`src/rtl/c_pgood_pkg.sv`:
```
// c_pgood_pkg: shared FSM state and fault-code encodings plus the rail voltage width
// used by the c_pgood power-good monitor.
package c_pgood_pkg;

  // Rail voltage bus width, signed, 0.01 V per LSB
  localparam int unsigned VW = 16;

  typedef enum logic [1:0] {
    OFF   = 2'd0,
    RAMP  = 2'd1,
    GOOD  = 2'd2,
    FAULT = 2'd3
  } state_t;

  typedef enum logic [1:0] {
    FC_NONE = 2'd0,
    FC_UV   = 2'd1,
    FC_OV   = 2'd2,
    FC_TMO  = 2'd3
  } fcode_t;

endpackage

```
`src/rtl/c_deb.sv`:
```
// c_deb: consecutive-sample debounce counter. hit is asserted on the cycle in which
// the n-th consecutive true sample of cond is presented, so the consumer can act on
// that same edge. The count saturates at n-1 and returns to 0 on a false sample or clear.
module c_deb #(
  parameter int unsigned n = 4
) (
  input  logic clk,
  input  logic rst,
  input  logic cond,
  input  logic clear,
  output logic hit
);

  localparam int unsigned   CW  = (n > 1) ? $clog2(n) : 1;
  localparam logic [CW-1:0] TOP = CW'(n - 1);

  logic [CW-1:0] cnt;

  // hit must not depend on clear: clear is derived from the FSM next state, which uses hit
  assign hit = cond && (cnt == TOP);

  // Count consecutive true samples, saturating at n-1
  always_ff @(posedge clk or posedge rst) begin
    if (rst) begin
      cnt <= '0;
    end else if (clear || !cond) begin
      cnt <= '0;
    end else if (cnt != TOP) begin
      cnt <= cnt + CW'(1);
    end
  end

endmodule

```
`src/rtl/c_pgood.sv`:
```
// c_pgood: power-good monitor for one rail. Qualifies the rail voltage against an
// under-voltage threshold with hysteresis (plus optional over-voltage) using debounce
// counters and a rise timeout, and reports a registered pgood plus a sticky fault code.
// Optional feature: define C_PGOOD_OV_EN to build over-voltage detection (fcode 2).
module c_pgood
  import c_pgood_pkg::*;
#(
  parameter int          vth_on = 300,
  parameter int          hyst   = 10,
  parameter int          vth_ov = 360,
  parameter int unsigned tdeb   = 4,
  parameter int unsigned trise  = 2000
) (
  input  logic          clk,
  input  logic          rst,
  input  logic [VW-1:0] vin,
  input  logic          en,
  input  logic          clr,
  output logic          pgood,
  output logic          fault,
  output logic [1:0]    fcode,
  output logic [1:0]    state
);

  localparam logic signed [VW-1:0] V_ON = VW'(vth_on);
  localparam logic signed [VW-1:0] V_UV = VW'(vth_on - hyst);
  localparam int unsigned          TW   = $clog2(trise + 1);
  localparam logic [TW-1:0]        TMAX = TW'(trise - 1);

  // Elaboration-time sanity checks on the configuration
  if (tdeb < 1) begin : g_bad_tdeb
    $error("c_pgood: tdeb must be >= 1");
  end
  if (vth_ov < vth_on) begin : g_bad_ov
    $error("c_pgood: vth_ov must not be below vth_on");
  end

  state_t               st;
  state_t               nxt;
  fcode_t               fc_q;
  fcode_t               nxt_fc;
  logic [TW-1:0]        timer;
  logic signed [VW-1:0] vin_s;
  logic                 chg;
  logic                 tmo;
  logic                 rise_c, rise_hit;
  logic                 uv_c, uv_hit;
  logic                 ov_hit;

  assign vin_s  = $signed(vin);
  assign rise_c = (st == RAMP) && (vin_s >= V_ON);
  assign uv_c   = (st == GOOD) && (vin_s < V_UV);
  assign tmo    = (st == RAMP) && (timer == TMAX);
  assign chg    = (nxt != st);

  c_deb #(.n(tdeb)) u_rise (
    .clk   (clk),
    .rst   (rst),
    .cond  (rise_c),
    .clear (chg),
    .hit   (rise_hit)
  );

  c_deb #(.n(tdeb)) u_uv (
    .clk   (clk),
    .rst   (rst),
    .cond  (uv_c),
    .clear (chg),
    .hit   (uv_hit)
  );

`ifdef C_PGOOD_OV_EN
  localparam logic signed [VW-1:0] V_OV = VW'(vth_ov);

  logic ov_c;

  assign ov_c = ((st == RAMP) || (st == GOOD)) && (vin_s > V_OV);

  c_deb #(.n(tdeb)) u_ov (
    .clk   (clk),
    .rst   (rst),
    .cond  (ov_c),
    .clear (chg),
    .hit   (ov_hit)
  );
`else
  assign ov_hit = 1'b0;
`endif

  // Next state and fault code; branch order encodes event priority (en drop, OV, UV/timeout, rise)
  always_comb begin
    nxt    = st;
    nxt_fc = fc_q;
    case (st)
      OFF: begin
        if (en) nxt = RAMP;
      end
      RAMP: begin
        if (!en) begin
          nxt = OFF;
        end else if (ov_hit) begin
          nxt    = FAULT;
          nxt_fc = FC_OV;
        end else if (tmo) begin
          nxt    = FAULT;
          nxt_fc = FC_TMO;
        end else if (rise_hit) begin
          nxt = GOOD;
        end
      end
      GOOD: begin
        if (!en) begin
          nxt = OFF;
        end else if (ov_hit) begin
          nxt    = FAULT;
          nxt_fc = FC_OV;
        end else if (uv_hit) begin
          nxt    = FAULT;
          nxt_fc = FC_UV;
        end
      end
      FAULT: begin
        if (clr && !en) begin
          nxt    = OFF;
          nxt_fc = FC_NONE;
        end
      end
      default: begin
        nxt    = OFF;
        nxt_fc = FC_NONE;
      end
    endcase
  end

  // State register with outputs registered from the next-state decode
  always_ff @(posedge clk or posedge rst) begin
    if (rst) begin
      st    <= OFF;
      fc_q  <= FC_NONE;
      pgood <= 1'b0;
      fault <= 1'b0;
    end else begin
      st    <= nxt;
      fc_q  <= nxt_fc;
      pgood <= (nxt == GOOD);
      fault <= (nxt == FAULT);
    end
  end

  // Rise timer: zero outside RAMP, counts edges since RAMP entry, saturates at trise-1
  always_ff @(posedge clk or posedge rst) begin
    if (rst) begin
      timer <= '0;
    end else if (st != RAMP) begin
      timer <= '0;
    end else if (timer != TMAX) begin
      timer <= timer + TW'(1);
    end
  end

  assign state = st;
  assign fcode = fc_q;

endmodule

```
`config.mk`:
```
export PLATFORM = asap7
export DESIGN_NAME = c_pgood
export DESIGN_NICKNAME = d
export VERILOG_FILES = /design/src/rtl/c_pgood_pkg.sv /design/src/rtl/c_deb.sv /design/src/rtl/c_pgood.sv
export SDC_FILE = /design/constraint.sdc
export NUM_CORES = 1
export LEC_CHECK = 0
export BUFFER_PORTS_ARGS = -buffer_cell BUFx2_ASAP7_75t_R
export CAP_MARGIN = 20
export CORE_ASPECT_RATIO = 0.7
export CORE_MARGIN = 1.2
export CORE_UTILIZATION = 53
export CORNER = BC
export DETAILED_ROUTE_END_ITERATION = 10
export MAX_ROUTING_LAYER = M5
export PLACE_DENSITY = 0.84
export SLEW_MARGIN = 10
export SYNTH_ARGS = -nofsm -noshare
export SYNTH_HDL_FRONTEND = slang
export SYNTH_HIERARCHICAL = 1
export SYNTH_MINIMUM_KEEP_SIZE = 0
export SYNTH_SLANG_ARGS = --single-unit
```
`constraint.sdc`:
```
# times in ps, capacitances in fF
create_clock -name clk -period 735 [get_ports clk]
set_input_delay 147 -clock clk [delete_from_list [all_inputs] [get_ports clk]]
set_output_delay 147 -clock clk [all_outputs]
set_load 2 [all_outputs]
```
Yosys cells after proc, flatten, opt, wreduce, memory -nomap -nowiden

Cells that the tools add are included.
W data, S select, Z words.

Register bits after elaboration: 21
Bits of input ports: 20
Output and inout port bits: 6
Logic and storage cells: 67

Add/sub/neg operators: 3
Order comparisons: 2
Equality and inequality tests: 18
Mux-type cells: 20
Reduce and logical (&&, ||, !) cells: 17

Operator list:

| operator                | count |
|---|---|
| $mux W2                 | 16 |
| $mux W11                | 2 |
| $ge A16 B10 Y1 const B  | 1 |
| $lt A16 B10 Y1 const B  | 1 |
| $eq A2 B2 Y1 const B    | 6 |
| $ne A2 B2 Y1 const B    | 6 |
| $add A11 B1 Y11 const B | 1 |
| $eq A11 B11 Y1 const B  | 1 |
| $ne A11 B11 Y1 const B  | 1 |
| $pmux W2 S4             | 1 |
| $logic_and A1 B1 Y1     | 6 |
| $pmux W2 S3             | 1 |
| $reduce_and A6 Y1       | 1 |
| $reduce_bool A2 Y1      | 3 |
| $add A2 B1 Y2 const B   | 2 |
| $ne A2 B1 Y1 const B    | 2 |
| $logic_not A1 Y1        | 3 |
| $reduce_bool A3 Y1      | 1 |
| $eq A2 B1 Y1 const B    | 1 |
| $logic_not A2 Y1        | 1 |
| $logic_or A1 B1 Y1      | 2 |
| $ne A2 B2 Y1            | 1 |

Logic depth before layout (Yosys ltp)

Word-level depth: 10
Depth in mapped cells: 12

Hierarchy

The synthesis kept the hierarchy.

Modules (own cells, without submodules):

| module  | instances | cells each | area each (µm²) | sequential area each (µm²) |
|---|---|---|---|---|
| c_pgood | 1         | 106        | 14.726          | 6.444 |
| c_deb   | 2         | 10         | 1.341           | 0.758 |

Worst setup path after synthesis

Ideal clock, no wire load.

Path type: input -> register
Start: in vin[9]
End: reg u_rise.cnt[0]
Setup time: 5.9 ps
Arrival time: 336.5 ps
Data required time: 729.1 ps
Slack: 392.6 ps
Stages on the path: 11
Path through: OR4x1 OR4x1 AOI21x1 OA211x2 AND3x2 OA211x2 AOI21x1 OA21x2 NAND2x1 INVx2 OA211x2

Elaborated cells between the ends (all ways): 17
Classes of those cells: order compare: 2; eq/ne: 1; mux: 7; reduce/logical: 7

RTL lines:

| element                                       | RTL line       | source |
|---|---|---|
| start: declaration                            | c_pgood.sv:16  | `input logic [VW-1:0] vin,` |
| $lt A16 B10 Y1 (*)                            | c_pgood.sv:52  | `assign uv_c = (st == GOOD) && (vin_s < V_UV);` |
| $logic_and A1 B1 Y1 (*)                       | c_pgood.sv:52  |  |
| net uv_c                                      | c_pgood.sv:47  | `logic uv_c, uv_hit;` |
| $logic_and A1 B1 Y1 (*)                       | c_deb.sv:20    | `assign hit = cond && (cnt == TOP);` |
| net uv_hit                                    | c_pgood.sv:47  |  |
| $mux W2 (*)                                   | c_pgood.sv:117 | `end else if (uv_hit) begin` |
| $mux W2 (*)                                   | c_pgood.sv:112 | `if (!en) begin` |
| $pmux W2 S4 (*)                               | c_pgood.sv:94  | `case (st)` |
| $ne A2 B2 Y1 (*)                              | c_pgood.sv:54  | `assign chg = (nxt != st);` |
| net chg                                       | c_pgood.sv:44  | `logic chg;` |
| $logic_or A1 B1 Y1 (*)                        | c_deb.sv:26    | `end else if (clear \|\| !cond) begin` |
| $mux W2 or $reduce_bool A2 Y1 (tied branches) | -              |  |
| end signal: assignment                        | c_deb.sv:29    | `cnt <= cnt + CW'(1);` |
| end: declaration                              | c_deb.sv:17    | `logic [CW-1:0] cnt;` |

The timed path passes the listed nets; every way through them passes the cells marked *.
A chain may end at the register's enable or synchronous reset.

Worst setup path after layout

Start: in vin[15]
End: reg u_rise.cnt[1]

The elaborated chain is that of the path after synthesis.

==> metrics.csv <==
metric,value,unit
via count,1274,
CP max stage cell,OR4x1,
Fin. Hold Viols,0,
first-pass GRT wire length,530,um
CTS Buffer Depth,2,
"Reg clk slew, reported paths",25,ps
Layout area overhead,20.60,%
Area after DPL,20.70,sq um
via/cell ratio,6.276,
final wirelength,315,um
register area,7.961,sq um
Clock Skews,2.838,ps
"Largest delay share family, worst path",compound AO/OA/AOI/OAI gates,
Ports,26,
ANT cells,0,
die height,7.195,um
Yosys Warn Count,34,
minimum clock period after layout,329.5,ps
total global routing overflow,0,
# placed instances,199,
DR iter-0 viols,13,
Skew-Pair Late Insertion Delay,35,ps
Worst setup SP type,input port,
final-report max-slew violation count,0,
"most common cell after layout, fill and taps aside",BUFx2,
Hold WC Path Type,flop to flop,
max capacitance violation total,0,
crit-path max cell delay,31,ps
Fin Hold WS,51.50,ps
CTS Hold Bufs,0,
maximum number of pins on one net before global-route repair,18,
Clock Sinks,21,
Synth Area per Inst,0.1382,sq um
Final Non-Filler Cells,203,
WL/cell,1.552,um
fmax,3035,MHz
# resized after CTS,0,
DP HPWL,258,um
"Seq/Total Area, Yosys",45.73,%
Core Area,31.23,sq um
die width,9.250,um
Peak VDD IR,1.216,mV
Fillers,159,
Total Nets Final,190,
CP dominant cell by count,OA211x2,
Tcrit/Tclk final,44.83,%
WS Path Type,input port to flop,
Rows,17,
multi-input logic area,8.063,sq um
Setup crit end kind,flop,
GPL Wtd Cong,0.5403,
P_leak,9.905,nW
final instance area,21.00,sq um
Tot GR Track Use,8.165,%
Initial Utilization,55.74,%
Synth cell types,29,
CTS tree,built,
Post-CTS Setup Inserts,0,
"commonest cells after routing, fill and taps aside","28 x BUFx2, 21 x DFFASRHQNx1, 21 x TIEHIx1",
CP Max Fanout,3,
Residual DRC,0,
worst slew pin tran,105.6,ps
total negative slack,0,ps
Worst Path Arrival,361,ps
status,finished clean,
Yosys reg bits,21,
drt pass-1 iters,3,
Die Footprint,66.55,sq um
CP required,766,ps
CTS Root Cell,BUFx2,
CTS Buf Count,3,
vias in the first global route,1248,
Final setup viols,0,
IO buf count,24,
Synth Instances,126,
Antenna Nets Post-Route,0,
share of layout cells above drive strength 1,40.24,%
relative slew slack,67.00,%
WP buf/inv,2,
htree depth,1,
RSZ-0062 raised after global routing,no,
Post-Syn Area,17.41,sq um
power density over cell area,4721,nW/um^2
crit-path cells,BUFx2 -> OR4x1 -> OR4x1 -> AOI21x1 -> OA211x2 -> AND3x2 -> OA211x2 -> AOI21x1 -> OA21x2 -> NAND2x1 -> INVx2 -> OA211x2,
==> worst register-to-register path: stages, from the launching register on <==
cell and delay (ps):
DFFASRHQNx1 65, INVx2 21, AND2x2 31, AND3x1 28, AND3x2 23, INVx1 8
AO221x1 22, OA21x2 18, NAND2x1 14, INVx2 7, OA211x2 26
==> layout make-up <==
cell class	instances	area share (%)
clock buffers	4	1.389
inverters	21	4.861
multi-input cells	78	38.40
flip-flops and latches	21	37.92
well taps	34	4.722
tie cells	21	4.375
repair buffers	24	8.333
==> power by group <==
part,internal (mW),leakage (nW),switching [mW]
registers,0.0321,2.14,0.00620
clock network,0.00730,0.174,0.0129
logic,0.0195,7.59,0.0211
total,0.0589,9.90,0.0402
==> worst paths after layout <==
kind,cells past startpoint,end,from,slack [ps]
min in group asynchronous,2,u_uv/cnt[1]$_DFFE_PP0P_,rst,108
max reg2reg,10,u_rise/cnt[1]$_DFFE_PP0P_,state[0]$_DFF_PP0_,469
max in group asynchronous,2,fault$_DFF_PP0_,rst,580
max,12,u_rise/cnt[1]$_DFFE_PP0P_,vin[15],406
min reg2reg,2,timer[6]$_DFFE_PP0P_,timer[6]$_DFFE_PP0P_,51
min,2,timer[6]$_DFFE_PP0P_,timer[6]$_DFFE_PP0P_,51
==> cells in the mapped netlist, drive strengths merged <==
master     count  area share (%)
AND4           2             1.2
AO21           8             4.0
XOR2           3             2.8
OAI21          3             2.0
OR3            3             1.5
NAND2          8             4.0
INV           21             5.9
AND5           1            0.67
OA211          8             5.4
DFFASRHQN     21              46
AOI21          3             2.0
AO22           1            0.75
AO221          2             1.7
NOR2           4             2.0
OA33           1            0.84
OR2            3             1.7
XNOR2          1             1.0
AND3           7             3.8
BUF            3             1.3
OR4            6             3.7
TIEHI          3            0.75
AND2          10             5.0
OA21           4             2.3
==> metal layers <==
layer | track usage, % | vias up | routed length (um)
M1 | - | 489 | -
M2 | 12.55 | 696 | 111
M4 | 2.413 | 23 | 23
M7 | - | - | 0
M6 | - | 0 | 0
M3 | 12.39 | 66 | 155
M5 | 3.453 | 0 | 24
==> sequential cells by signal, indices dropped and copies added, names as in the netlist <==
signal and cells:
u_rise/cnt 2, u_uv/cnt 2, timer 11, fault 1, pgood 1, state 2, fcode 2
==> through the flow <==
step | utilization [%] | power [mW] | setup WS (ps)
after floorplan | - | 0.07400 | 392.6
after global placement | 66.29 | 0.07831 | 371.7
after detailed placement | 66.29 | 0.07917 | 371.1
after CTS | 67.23 | 0.09905 | 408.5
after global routing | 67.23 | 0.1027 | 404.6
final | 67.23 | 0.09913 | 405.5
==> cells by family after synthesis <==
family / count (synthesis) / share of synthesized area [%]
and+or+nand+nor: 44 / 23.53
AOI/OAI and AO/OA: 30 / 19.01
buffers and inverters: 24 / 7.203
DFF: 21 / 45.73
xor gates and xnor gates: 4 / 3.769
other: 3 / 0.7538
(Power assumes the default switching activity.)
